===== src/rtl/int_collector_pkg.sv =====
`default_nettype none
// ============================================================================
// Module      : int_collector_pkg
// Description : Shared types and helpers for the interrupt collector.
//               - state_t       : collector FSM state encoding
//               - c_MAX_NUM_SRC : largest supported source count
//               - id_width()    : ID width for a given source count
// Revision    : 1.0 - initial release
// ============================================================================
package int_collector_pkg;

    localparam int c_MAX_NUM_SRC = 32;

    typedef enum logic [1:0] {
        ST_IDLE = 2'd0,
        ST_REQ  = 2'd1,
        ST_SERV = 2'd2
    } state_t;

    // Never narrower than one bit, so a two-source build still has an ID.
    function automatic int id_width(input int num_src);
        return (num_src > 2) ? $clog2(num_src) : 1;
    endfunction

endpackage : int_collector_pkg
`default_nettype wire


===== src/rtl/int_collector_arb.sv =====
`default_nettype none
// ============================================================================
// Module      : int_collector_arb
// Description : Combinational winner selection among eligible sources.
//               INT_COLLECTOR_RR_EN defined   : round-robin, search starts at
//                                               i_ptr and wraps around.
//               INT_COLLECTOR_RR_EN undefined : fixed priority, lowest index
//                                               wins; i_ptr is ignored.
// Ports       : i_eligible  eligible (pending and unmasked) vector
//               i_ptr       round-robin start index
//               o_winner    selected source ID
//               o_valid     1 when any source is eligible
// Revision    : 1.0 - initial release
// ============================================================================
module int_collector_arb
    import int_collector_pkg::*;
#(
    parameter int NUM_SRC = 8,
    parameter int ID_W    = 3
) (
    input  logic [NUM_SRC-1:0] i_eligible,
    input  logic [ID_W-1:0]    i_ptr,
    output logic [ID_W-1:0]    o_winner,
    output logic               o_valid
);

`ifdef INT_COLLECTOR_RR_EN
    int              w_sum;
    logic [ID_W-1:0] w_idx;

    always_comb begin
        o_winner = '0;
        o_valid  = 1'b0;
        w_sum    = 0;
        w_idx    = '0;
        for (int k = 0; k < NUM_SRC; k++) begin
            // Wrap explicitly so non-power-of-two source counts work.
            w_sum = int'(i_ptr) + k;
            if (w_sum >= NUM_SRC) begin
                w_sum = w_sum - NUM_SRC;
            end
            w_idx = ID_W'(w_sum);
            if (!o_valid && i_eligible[w_idx]) begin
                o_winner = w_idx;
                o_valid  = 1'b1;
            end
        end
    end
`else
    logic w_unused_ptr;
    assign w_unused_ptr = ^i_ptr;

    always_comb begin
        o_winner = '0;
        o_valid  = 1'b0;
        // Descending scan: the last hit, which is the lowest index, wins.
        for (int k = NUM_SRC - 1; k >= 0; k--) begin
            if (i_eligible[k]) begin
                o_winner = ID_W'(k);
                o_valid  = 1'b1;
            end
        end
    end
`endif

endmodule : int_collector_arb
`default_nettype wire


===== src/rtl/int_collector.sv =====
`default_nettype none
// ============================================================================
// Module      : int_collector
// Description : Captures rising edges of up to NUM_SRC interrupt lines into a
//               pending register, arbitrates among unmasked pending sources
//               and presents one ID at a time to the host (req/ack/done).
//               A one-cycle one-hot int_clr pulse is returned to the source
//               whose request was acknowledged.
//               Build option INT_COLLECTOR_RR_EN selects round-robin
//               arbitration; default is fixed lowest-index priority.
// Ports       : clk, rst       clock, synchronous active-high reset
//               int_in         interrupt lines (rising edge = event)
//               src_mask       1 = excluded from arbitration, still latched
//               irq_req/irq_id request and ID to host
//               irq_ack        host accepts current ID
//               irq_done       host finished servicing
//               int_clr        one-hot clear pulse to serviced source
//               pending        pending register
//               busy           1 while in REQ or SERV
// Revision    : 1.0 - initial release
// ============================================================================
module int_collector
    import int_collector_pkg::*;
#(
    parameter  int NUM_SRC = 8,
    localparam int ID_W    = id_width(NUM_SRC)
) (
    input  logic               clk,
    input  logic               rst,
    input  logic [NUM_SRC-1:0] int_in,
    input  logic [NUM_SRC-1:0] src_mask,
    output logic               irq_req,
    output logic [ID_W-1:0]    irq_id,
    input  logic               irq_ack,
    input  logic               irq_done,
    output logic [NUM_SRC-1:0] int_clr,
    output logic [NUM_SRC-1:0] pending,
    output logic               busy
);

    state_t             r_state_q,    w_state_d;
    logic [NUM_SRC-1:0] r_int_in_d_q;
    logic [NUM_SRC-1:0] r_pending_q,  w_pending_d;
    logic [NUM_SRC-1:0] r_int_clr_q,  w_int_clr_d;
    logic [ID_W-1:0]    r_irq_id_q,   w_irq_id_d;
    logic               r_irq_req_q,  w_irq_req_d;
    logic               r_busy_q,     w_busy_d;

    logic [NUM_SRC-1:0] w_rise;
    logic [NUM_SRC-1:0] w_eligible;
    logic [NUM_SRC-1:0] w_id_onehot;
    logic [NUM_SRC-1:0] w_clear;
    logic [ID_W-1:0]    w_ptr;
    logic [ID_W-1:0]    w_winner;
    logic               w_valid;

    assign w_rise      = int_in & ~r_int_in_d_q;
    assign w_eligible  = r_pending_q & ~src_mask;
    assign w_id_onehot = NUM_SRC'(1) << r_irq_id_q;

`ifdef INT_COLLECTOR_RR_EN
    logic [ID_W-1:0] r_ptr_q, w_ptr_d;
    assign w_ptr = r_ptr_q;

    // Pointer advances when a winner is latched into irq_id.
    always_comb begin
        w_ptr_d = r_ptr_q;
        if (r_state_q == ST_IDLE && w_valid) begin
            w_ptr_d = (w_winner == ID_W'(NUM_SRC - 1)) ? '0 : w_winner + ID_W'(1);
        end
    end
`else
    assign w_ptr = '0;
`endif

    int_collector_arb #(
        .NUM_SRC (NUM_SRC),
        .ID_W    (ID_W)
    ) u_arb (
        .i_eligible (w_eligible),
        .i_ptr      (w_ptr),
        .o_winner   (w_winner),
        .o_valid    (w_valid)
    );

    always_comb begin
        w_state_d   = r_state_q;
        w_irq_id_d  = r_irq_id_q;
        w_irq_req_d = r_irq_req_q;
        w_int_clr_d = '0;
        w_clear     = '0;
        unique case (r_state_q)
            ST_IDLE: begin
                if (w_valid) begin
                    w_irq_id_d  = w_winner;
                    w_irq_req_d = 1'b1;
                    w_state_d   = ST_REQ;
                end
            end
            ST_REQ: begin
                // irq_done in the same cycle is ignored: ack takes priority.
                if (irq_ack) begin
                    w_clear     = w_id_onehot;
                    w_int_clr_d = w_id_onehot;
                    w_irq_req_d = 1'b0;
                    w_state_d   = ST_SERV;
                end
            end
            ST_SERV: begin
                if (irq_done) begin
                    w_state_d = ST_IDLE;
                end
            end
            default: begin
                w_state_d   = ST_IDLE;
                w_irq_req_d = 1'b0;
            end
        endcase
        // Set is applied after clear so a coincident new edge survives.
        w_pending_d = (r_pending_q & ~w_clear) | w_rise;
        w_busy_d    = (w_state_d != ST_IDLE);
    end

    always_ff @(posedge clk) begin
        if (rst) begin
            r_state_q    <= ST_IDLE;
            r_int_in_d_q <= '0;
            r_pending_q  <= '0;
            r_int_clr_q  <= '0;
            r_irq_id_q   <= '0;
            r_irq_req_q  <= 1'b0;
            r_busy_q     <= 1'b0;
`ifdef INT_COLLECTOR_RR_EN
            r_ptr_q      <= '0;
`endif
        end else begin
            r_state_q    <= w_state_d;
            r_int_in_d_q <= int_in;
            r_pending_q  <= w_pending_d;
            r_int_clr_q  <= w_int_clr_d;
            r_irq_id_q   <= w_irq_id_d;
            r_irq_req_q  <= w_irq_req_d;
            r_busy_q     <= w_busy_d;
`ifdef INT_COLLECTOR_RR_EN
            r_ptr_q      <= w_ptr_d;
`endif
        end
    end

    assign irq_req = r_irq_req_q;
    assign irq_id  = r_irq_id_q;
    assign int_clr = r_int_clr_q;
    assign pending = r_pending_q;
    assign busy    = r_busy_q;

endmodule : int_collector
`default_nettype wire


===== config.mk =====
export PLATFORM = ihp-sg13g2
export DESIGN_NAME = int_collector
export DESIGN_NICKNAME = d
export VERILOG_FILES = /design/src/rtl/int_collector_pkg.sv /design/src/rtl/int_collector_arb.sv /design/src/rtl/int_collector.sv
export SDC_FILE = /design/constraint.sdc
export NUM_CORES = 1
export LEC_CHECK = 0
export BUFFER_PORTS_ARGS = -buffer_cell sg13g2_buf_2
export CAP_MARGIN = 20
export CORE_UTILIZATION = 45
export CTS_CLUSTER_DIAMETER = 120
export DETAILED_ROUTE_END_ITERATION = 8
export PLACE_DENSITY = 0.67
export SYNTH_ARGS = -nofsm -noshare
export SYNTH_HDL_FRONTEND = slang
export SYNTH_SLANG_ARGS = --single-unit
export TNS_END_PERCENT = 5

===== constraint.sdc =====
create_clock -name clk -period 1.5 [get_ports clk]
set_input_delay 0.075 -clock clk [delete_from_list [all_inputs] [get_ports clk]]
set_output_delay 0.075 -clock clk [all_outputs]
set_load 0.02 [all_outputs]

## Word-level counts from Yosys, hierarchy flattened

Index checks and enable logic that the tools add are counted.

| cells by class | value |
|---|---|
| eq/ne operators | 4 |
| shift operators | 1 |
| multiplexer cells | 25 |
| bitwise operators | 8 |
| reduce and logical (&&, ||, !) cells | 4 |

Operators with widths:

| operator | count |
|---|---|
| bitwise AND 8 bit | 3 |
| 2-to-1 mux 3 bit | 8 |
| NOT 8 bit | 3 |
| 2-to-1 mux 8 bit | 2 |
| 2-to-1 mux 1 bit | 10 |
| bitwise OR 8 bit | 1 |
| << shifter 1 x 3 -> 8 bit, first input constant | 1 |
| 2-to-1 mux 2 bit | 3 |
| case mux 2 bit (3 select lines) | 1 |
| case mux 1 bit (3 select lines) | 1 |
| AND reduction 3 bit | 1 |
| == test 2 x 1 -> 1 bit, second input constant | 1 |
| == test 2 bit, second input constant | 1 |
| logical NOT 2 bit | 1 |
| != test 2 x 1 -> 1 bit, second input constant | 1 |
| != test 2 bit, second input constant | 1 |
| AND reduction 2 bit | 1 |
| nonzero test 2 bit | 1 |
| NOT 1 bit | 1 |

| word-level totals | value |
|---|---|
| register bits | 31 |
| bits of input ports | 20 |
| output and inout port bits | 21 |

## Depth between registers and ports, before layout

Gate-level depths: netlist of the first run.

| logic depth | value |
|---|---|
| word-level depth | 13 |
| depth in mapped cells | 5 |
| gate-level depth less buffers | 5 |

## Cells and area by module

Synthesis of the first run repeated with hierarchy kept, for this count alone.

| unflattened totals | value |
|---|---|
| cell total of the unflattened synthesis | 143 |
| area, all modules | 2561.9 um2 |

By module, submodules not included:

| module | instances | cells an instance | area an instance (um2) | seq. area each (um2) |
|---|---|---|---|---|
| int_collector | 1 | 127 | 2407.7 | 1518.7 |
| int_collector_arb | 1 | 16 | 154.2 | 0.0 |

## Least setup slack after synthesis of the first run

Ideal clock, no wire load.

| timing | value |
|---|---|
| kind | flip-flop to flip-flop |
| start point | reg r_pending_q[1], in the netlist pending[1] |
| end point | reg r_busy_q, in the netlist busy |
| setup time | 0.126 ns |
| data arrival time | 0.761 ns |
| required time | 1.374 ns |
| path slack | 0.612 ns |
| stages on the path, launching flop included | 6 |
| path buffers | 0 |
| clock period less this slack | 0.888 ns |
| path through | dfrbpq_1 nand2b_1 nand4_1 or2_2 o21ai_1 a21oi_1 |

| on the way | value |
|---|---|
| longest elaborated chain between the ends | 6 |

Ends and longest elaborated chain:

| what | line | text |
|---|---|---|
| start: declaration | int_collector.sv:43 | `logic [NUM_SRC-1:0] r_pending_q, w_pending_d;` |
| start signal: assignment | int_collector.sv:139 | `r_pending_q <= w_pending_d;` |
| bitwise AND 8 bit | int_collector.sv:58 | `assign w_eligible = r_pending_q & ~src_mask;` |
| 2-to-1 mux 1 bit (2 in series) | int_collector_arb.sv:58 | `if (i_eligible[k]) begin` |
| 2-to-1 mux 2 bit | int_collector.sv:94 | `if (w_valid) begin` |
| case mux 2 bit (3 select lines) | int_collector.sv:92 | `unique case (r_state_q)` |
| nonzero test 2 bit | int_collector.sv:121 | `w_busy_d = (w_state_d != ST_IDLE);` |
| end signal: assignment | int_collector.sv:143 | `r_busy_q <= w_busy_d;` |
| end: declaration | int_collector.sv:47 | `logic r_busy_q, w_busy_d;` |

No other way between the ends.
A chain may end at the register's enable or synchronous reset.

## Worst setup path after layout of the first run

| timing | value |
|---|---|
| start point | reg r_state_q[1] |
| end point | reg r_pending_q[2], in the netlist pending[2] |

| on the way | value |
|---|---|
| longest elaborated chain between the ends | 5 |

Ends and longest elaborated chain:

| what | line | text |
|---|---|---|
| start: declaration | int_collector.sv:41 | `state_t r_state_q, w_state_d;` |
| start signal: assignment | int_collector.sv:137 | `r_state_q <= w_state_d;` |
| == test 2 x 1 -> 1 bit | int_collector.sv:92 |  |
| 2-to-1 mux 8 bit | int_collector.sv:92 |  |
| NOT 8 bit | int_collector.sv:120 | `w_pending_d = (r_pending_q & ~w_clear) \| w_rise;` |
| bitwise AND 8 bit | int_collector.sv:120 |  |
| bitwise OR 8 bit | int_collector.sv:120 |  |

No other way between the ends.

==> results of run 1 <==
==> worst register-to-register path, stage by stage, from the launching register on <==
cell	delay [ns]
dfrbpq_1	0.20
inv_1	0.06
and3_1	0.16
nand3b_1	0.22
o21ai_1	0.15
a21oi_1	0.09
==> logic make-up (layout without fill, tap and decap cells) <==
| kind of cell | count (synthesis) | in the layout | share of synthesized area (%) |
|---|---|---|---|
| flops | 31 | 31 | 61.68 |
| buf+inv | 10 | 63 | 3.832 |
| simple gates | 60 | 60 | 23.21 |
| other cells | 1 | 31 | 0.2948 |
| compound gates | 29 | 29 | 10.97 |
==> area by class of cell <==
class,count,area [um2]
inverters,6,32.66
multi-input cells,89,841.9
repair buffers,47,431.8
clock inverters,1,5.443
flip-flops and latches,31,1519
fillers,300,2088
tie cells,31,225.0
clock buffers,9,130.6
==> cell usage after synthesis <==
cell      count
and3_1        1
nand2b_1     14
nand2_1       4
nand3_1       2
nand4_1       2
o21ai_1      10
a21oi_1      15
dfrbpq_1     31
or2_2         1
buf_8         2
nor2_1        7
tiehi         1
buf_1         2
nor3_1        6
a22oi_1       4
nand3b_1      5
nor2b_1      13
or3_1         1
nand2b_2      3
and2_1        1
inv_1         6
==> sequential cells by signal, indices dropped and copies added (netlist names) <==
signal and count:
int_clr 8, pending 8, r_int_in_d_q 8, irq_id 3, r_state_q 2, busy 1
irq_req 1
==> per-layer routing <==
layer	track usage (%)	up-vias	share of wire, %
Metal5	0	-	0
Metal2	15.40	462	57
Metal4	0	0	1.7
Metal3	7.992	24	42
Metal1	-	604	-
==> report_power, final <==
group	switching, mW	total, mW	internal, mW
Combinational	0.0989	0.183	0.0841
Sequential	0.0271	1.20	1.18
Clock	0.179	0.399	0.221
Total	0.305	1.79	1.48
==> per-stage QoR <==
stage,hold WS [ns],power (mW),instances
2_1_floorplan,0.1651,1.328,161
3_3_place_gp,0.2366,1.391,202
3_5_place_dp,0.2383,1.397,202
4_1_cts,0.006752,1.800,212
5_1_grt,0.00002852,1.863,214
6_report,0.01543,1.787,214
==> final timing paths <==
check / startpoint / depth (start not counted) / slack, ns / endpoint
setup / recovery: r_state_q[1] / 5 / 0.50 / pending[2]
hold / removal: int_in[4] / 2 / 0.02 / r_int_in_d_q[4]
setup reg to reg: r_state_q[1] / 5 / 0.50 / pending[2]
hold reg to reg: r_int_in_d_q[6] / 2 / 0.31 / pending[6]
==> cells in the final DEF (no fill, tap or decap), types with 2 or more instances in the layout <==
cell and n:
nor2b_1 13, nand3_1 2, buf_4 9, nand2_1 4, buf_1 5, nor3_1 6, o21ai_1 10, nand3b_1 5
a21oi_1 15, buf_2 40, a22oi_1 4, tiehi 31, nand2b_1 14, nand2b_2 3, inv_1 7, dlygate4sd3_1 2
nor2_1 7, nand4_1 2, dfrbpq_1 31
==> results.cfg, run 1 <==
[layout]
stdcell_area_um2 = 3186
fin_util_pct = 60.41
nNetsFinal = 235
num_antenna_cells = 0
area_delta_synth_final_pct = 29.40
drive_gt1_share_pct = 24.77

[critical_path]
cp_top_family = simple AND/OR/NAND/NOR gates
required_ns = 1.60
cp_max_fo = 4
cp-start-kind = register
slowest_stage = nand3b_1
arrival_ns = 1.09
endpoint_kind = register
crit_chain = inv_1, and3_1, nand3b_1, o21ai_1, a21oi_1
critical_path_class = register to register
max_stage_delay_ns = 0.22
crit_buf_inv = 1

[floorplan]
core_um2 = 5274
die-area_um2 = 11870
ioPinCount = 41
fp.dieW_um = 109.0
nWellTaps = 0
rows = 19
initial_core_util_pct = 46.68
die_h_um = 109.0

[timing]
max_clock_freq_ghz = 1.004
max_slew.worst_pin.slew_ns = 0.2567
drv_slew = 0
fin_ws_ns = 0.5037
min_period_over_period_pct = 66.42
fin_crit_ns = 0.9963
rsz0062_at_grt = no
drv_fanout = 0
setup_viol = 0
maxSlewHeadroom_pct = 89.76
clock_skew_ns = 0.004170
setup_tns_ns = 0
hold_viol = 0

[route]
drc = 0
wirelength_um = 4355
wl_metal4_um = 72
drtAntennaViolNets = 0
wl_metal3_um = 1820
via_per_inst = 5.093
drt-initial-drc-count = 60
vias = 1090
post_drt_wl_per_cell_um = 20.35
dr.pass1.iters = 4
metal2_length_um = 2462

[synthesis]
ys_seq_area_share_pct = 61.68
ys_ff_latch = 31
yosys.area.top_type = dfrbpq_1
ys_warn_count = 1
postSynthCellCount = 131
synth_area_um2 = 2462
yosysTopAreaCellShare_pct = 61.68
synth_cell_type_count = 21
yosys-top-cells-area = dfrbpq_1 62%, a21oi_1 5.5%, nand2b_1 5.2%
avgSynthCellArea_um2 = 18.79

[pwr]
vdd_drop_max_v = 0.005104
p_per_area_nw_per_um2 = 560.8
p_leak_nw = 144.4

[cts]
htree_levels = 3
cts_root_buf = buf_4
cts_tree = built
post-cts-setup-buffer-count = 0
clkTransAtPathRegs_ns = 0.04
clkLatencyLatePin_ns = 0.22
cts.repair.resized = 0
cts_hold_buffers = 0
cts_made_buffers = 9
cts.path.max_buffers = 2
clkSinkCount = 31

[global_route]
overflow = 0
grt_start_max_net_pins = 9
antenna_found_initial = 0
grt.total_usage_pct = 5.590
first_global_vias = 1123
grt_pass1_wl_um = 6926

[place]
portBuffers = 40
routabilityCongestion = 0.5002
dp_hpwl_um = 3560
dp_slack_ns = 0.5197
place_area_um2 = 3017

[worst_hold_path]
hold_path_class = input port to register

[job]
cap_violations = 0

[outcome]
outcome = completed
Note: power is estimated with default switching activity, not from simulation.
==> run 2, diff against run 1 <==
Clock period 1.5 ns to 1 ns, I/O delays scaled along.
==> run 2 against run 1 <==
Effect of this change: utilization up 2.7 points; final area up 4.5%; routed wire length increased by 6.1%; non-clock buffer count increased by 10; sequential cell count is the same; clock-buffer cell count unchanged; die area did not move; worst hold slack improved by 0.045 ns.
==> results.cfg, run 2 (synthesis results as in run 1) <==
[cts]
clkLatencyLatePin_ns = 0.21
cts_root_buf = buf_4
cts_tree = built
cts.path.max_buffers = 2
clkTransAtPathRegs_ns = 0.04
htree_levels = 3
clkSinkCount = 31
cts_made_buffers = 9

[floorplan]
rows = 19
die-area_um2 = 11870
nWellTaps = 0
core_um2 = 5274
initial_core_util_pct = 46.68
fp.dieW_um = 109.0
die_h_um = 109.0
ioPinCount = 41

[pwr]
internal-power_mw = 2.238
p_clk_share_pct = 22.2
vdd_drop_max_v = 0.008165
p_per_area_nw_per_um2 = 811.5
switching_share_pct = 17.15
p_switching_mw = 0.4634
comb_power_share_pct = 10.9
pwr-share-seq_pct = 67.0
p_leak_nw = 136.5
total_power_mw = 2.702

[timing]
maxSlewHeadroom_pct = 90.29
hold_viol = 0
drv_fanout = 0
fin_crit_ns = 0.9491
max_slew.worst_pin.slew_ns = 0.2433
drv_slew = 0
fin_ws_ns = 0.05090
max_clock_freq_ghz = 1.054
rsz0062_at_grt = yes
clock_skew_ns = 0.003408
min_period_over_period_pct = 94.91
setup_tns_ns = 0
setup_viol = 0

[critical_path]
cp_max_fo = 4
required_ns = 1.09
slowest_stage = dfrbpq_1
crit_chain = inv_1, and3_1, nand3b_1, o21ai_1, a21oi_1
cp-start-kind = register
r2r_slack_ns = 0.05
arrival_ns = 1.04
endpoint_kind = register
ff2ff_path_depth = 5
rr_startpoint = r_state_q[1]
reg2reg_to = pending[4]
critical_path_class = register to register
max_stage_delay_ns = 0.20

[place]
portBuffers = 40
routabilityCongestion = 0.4992
dp_hpwl_um = 3610
dp_slack_ns = 0.01752
place_area_um2 = 3041

[layout]
final_common_cell = buf_2
drive_gt1_share_pct = 25.00
final_cell_mix = 41 x buf_2, 31 x dfrbpq_1, 31 x tiehi, 15 x a21oi_1, 14 x nand2b_1
area_delta_synth_final_pct = 35.22
stdcell_area_um2 = 3329
num_antenna_cells = 0
nNetsFinal = 245

[route]
wirelength_um = 4621
via_per_inst = 4.853
drt-initial-drc-count = 74
post_drt_wl_per_cell_um = 20.63
dr.pass1.iters = 4
vias = 1087
drtAntennaViolNets = 0
metal2_length_um = 2659
wl_metal3_um = 1842
wl_metal4_um = 119
drc = 0

[worst_hold_path]
hold_path_class = input port to register
worstHoldStart = irq_done
min_to = r_state_q[1]
whs_path_depth = 3

[global_route]
first_global_vias = 1135
grt_start_max_net_pins = 9
overflow = 0
grt.total_usage_pct = 5.719
antenna_found_initial = 0
grt_pass1_wl_um = 7185

[outcome]
outcome = completed

[job]
cap_violations = 0
## run 2: changes by cell type in the layout (fill, tap and decap cells not counted)
cell	delta
dlygate4sd3_1	+6
nor3_1	-1
buf_1	+2
nor3_2	+1
buf_4	+1
buf_2	+1
## run 2: worst max-delay path by stage
| stage | slack [ns] | endpoint | from | cells after the start |
|---|---|---|---|---|
| detailed placement | 0.02 | pending[3] | r_state_q[1] | 5 |
| floorplan | 0.11 | busy | pending[1] | 5 |
| finish | 0.05 | pending[4] | r_state_q[1] | 5 |
| CTS | 0.01 | pending[3] | r_state_q[1] | 5 |
| global route | -0.03 | int_clr[6] | r_state_q[1] | 5 |
| global placement | 0.04 | pending[2] | r_state_q[1] | 5 |
## run 2: what timing repair did
action / CTS / global route
setup endpoints to repair: 0 / 10
gates resized for setup: 0 / 1
setup buffers: 0 / 1
endpoints found under the hold margin: 8 / 0
hold buffers: 8 / 0
## run 2: cell type report
cell class / count / area (um2)
fill: 294 / 1945
clock buffer: 9 / 130.6
multi-input combinational: 89 / 849.1
clock inverter: 1 / 5.443
timing repair buffer: 57 / 567.9
inverter: 6 / 32.66
tie: 31 / 225.0
sequential: 31 / 1519
## run 2: metal layers
layer / track usage, % / part of all wire [%]
Metal2: 15.28 / 58
Metal3: 8.526 / 40
Metal4: 0 / 2.6
Metal5: 0 / 0
## run 2: stage by stage
stage | hold WS (ns) | util, % | std cells
5_1_grt | 0.03926 | 63.12 | 224
3_5_place_dp | 0.2137 | 57.65 | 205
4_1_cts | 0.05209 | 62.71 | 223
3_3_place_gp | 0.2119 | 57.65 | 205
2_1_floorplan | 0.1401 | - | 161
6_report | 0.06078 | 63.12 | 224
## run 2: power by group through the flow
stage	combinational [mW]	clock, mW	sequential [mW]
after global routing	0.325	0.678	1.82
after global placement	0.268	0	1.82
final	0.294	0.599	1.81
after detailed placement	0.273	0	1.82
after CTS	0.293	0.625	1.81
after floorplan	0.151	0	1.84
## run 2: worst max-delay path: cells and delay by family (launching register included)
kind / cells / cell delay [ns]
simple gates: 2 / 0.32
buf+inv: 1 / 0.06
flops: 1 / 0.20
compound gates: 2 / 0.24
==> run 3, diff against run 2 <==
Settings changed: RECOVER_POWER set to 100.
==> run 3 against run 2 <==
Effect of this change: final area down 1.5%; non-clock buffer count unchanged; sequential power about the same; die area unchanged; sequential cell count unchanged; cell count unchanged; highest routed layer unchanged; routed wire length down 0.32%; largest cell class unchanged; clock power about the same; critical endpoint unchanged; clock skew about the same.
==> results.cfg, run 3 (synthesis results as in run 1) <==
[outcome]
outcome = completed

[place]
portBuffers = 40
routabilityCongestion = 0.4992
dp_hpwl_um = 3610

[cts]
cts.path.max_buffers = 2
clkTransAtPathRegs_ns = 0.04
cts_tree = built
cts_root_buf = buf_4
htree_levels = 3
clkLatencyLatePin_ns = 0.21
clkSinkCount = 31
cts_made_buffers = 9

[layout]
nNetsFinal = 245
final_cell_mix = 34 x buf_1, 31 x dfrbpq_1, 31 x tiehi, 15 x a21oi_1
drive_gt1_share_pct = 12.95
area_delta_synth_final_pct = 33.24
final_common_cell = buf_1
num_antenna_cells = 0

[floorplan]
initial_core_util_pct = 46.68
core_um2 = 5274
fp.dieW_um = 109.0
nWellTaps = 0
die_h_um = 109.0
ioPinCount = 41
die-area_um2 = 11870
rows = 19

[critical_path]
crit_chain = inv_1, and3_1, nand3b_1, o21ai_1, a21oi_1
cp_max_fo = 4
rr_startpoint = r_state_q[1]
required_ns = 1.09
cp_top_family = simple AND/OR/NAND/NOR gates
arrival_ns = 1.03
max_stage_delay_ns = 0.20
r2r_slack_ns = 0.06
crit_buf_inv = 1
endpoint_kind = register
critical_path_class = register to register
worstSetupStartpoint = r_state_q[1]
slowest_stage = dfrbpq_1
cp-start-kind = register

[route]
post_drt_wl_per_cell_um = 20.56
dr.pass1.iters = 4
via_per_inst = 4.906
vias = 1099
drtAntennaViolNets = 0
drt-initial-drc-count = 63
drc = 0
wirelength_um = 4606

[pwr]
comb_power_share_pct = 10.5
total_power_mw = 2.691
switching_share_pct = 17.25
p_leak_nw = 136.0
p_clk_share_pct = 22.3
p_per_area_nw_per_um2 = 820.3
p_switching_mw = 0.4643
vdd_drop_max_v = 0.01079
internal-power_mw = 2.226
pwr-share-seq_pct = 67.2

[global_route]
globalRoutemetal2Util_pct = 15.28
grt_pass1_wl_um = 7185
antenna_found_initial = 0
overflow = 0
grt.total_usage_pct = 5.719
metal4_usage_pct = 0
grt_use_metal3_pct = 8.526
first_global_vias = 1135
busiest_layer = Metal2
grt_start_max_net_pins = 9

[job]
cap_violations = 0

[timing]
setup_tns_ns = 0
setup_viol = 0
drv_fanout = 0
clock_skew_ns = 0.003211
fin_crit_ns = 0.9406
max_slew.worst_pin.slew_ns = 0.2441
drv_slew = 0
hold_viol = 0
rsz0062_at_grt = yes
min_period_over_period_pct = 94.06
max_clock_freq_ghz = 1.063
maxSlewHeadroom_pct = 90.26

[worst_hold_path]
hold_path_class = input port to register
worstHoldStart = irq_done
run 3: cell count changes in the layout (fill, tap and decap cells not counted):
cell	previous run	this run
buf_2	41	14
buf_1	7	34
run 3: power by group through the flow:
| stage | logic, mW | clock network (mW) | registers, mW |
|---|---|---|---|
| after floorplan | 0.151 | 0 | 1.84 |
| after global placement | 0.268 | 0 | 1.82 |
| after detailed placement | 0.273 | 0 | 1.82 |
| after CTS | 0.293 | 0.625 | 1.81 |
| after global routing | 0.313 | 0.678 | 1.82 |
| final | 0.282 | 0.601 | 1.81 |
run 3: worst min-delay path, cell delays in order:
cell	delay [ns]
buf_2	0.05
or3_1	0.08
a21oi_1	0.06
run 3: area by class of cell:
| type | instances | area (um2) |
|---|---|---|
| Timing Repair Buffer | 57 | 518.9 |
| Inverter | 6 | 32.66 |
| Clock buffer | 9 | 130.6 |
| Tie cell | 31 | 225.0 |
| Fill cell | 307 | 1994 |
| Multi-Input combinational cell | 89 | 849.1 |
| Clock inverter | 1 | 5.443 |
| Sequential cell | 31 | 1519 |
run 3: final timing paths:
kind,end,depth (start not counted)
setup reg to reg,pending[4],5
hold reg to reg,pending[7],2
hold / removal,r_state_q[1],3
setup / recovery,pending[4],5
run 3: timing repair:
item / in CTS / in global routing
resized for setup: 0 / 1
hold buffers: 8 / 0
setup endpoints to repair: 0 / 10
endpoints found under the hold margin: 8 / 0
setup buffers: 0 / 1
run 3: routing by layer:
metal	vias to the layer above	routed length (um)
Metal4	0	86
Metal1	621	-
Metal2	460	2659
Metal5	-	0
Metal3	18	1860
run 3: stage by stage:
step / std cells / setup slack (ns) / area (um2) / utilization, % / hold WS [ns]
final: 224 / 0.05945 / 3280 / 62.19 / 0.05874
after global routing: 224 / -0.02624 / 3280 / 62.19 / 0.03926
after CTS: 223 / 0.009821 / 3308 / 62.71 / 0.05209
after detailed placement: 205 / 0.01752 / 3041 / 57.65 / 0.2137
after global placement: 205 / 0.04008 / 3041 / 57.65 / 0.2119
after floorplan: 161 / 0.1123 / 2680 / - / 0.1401
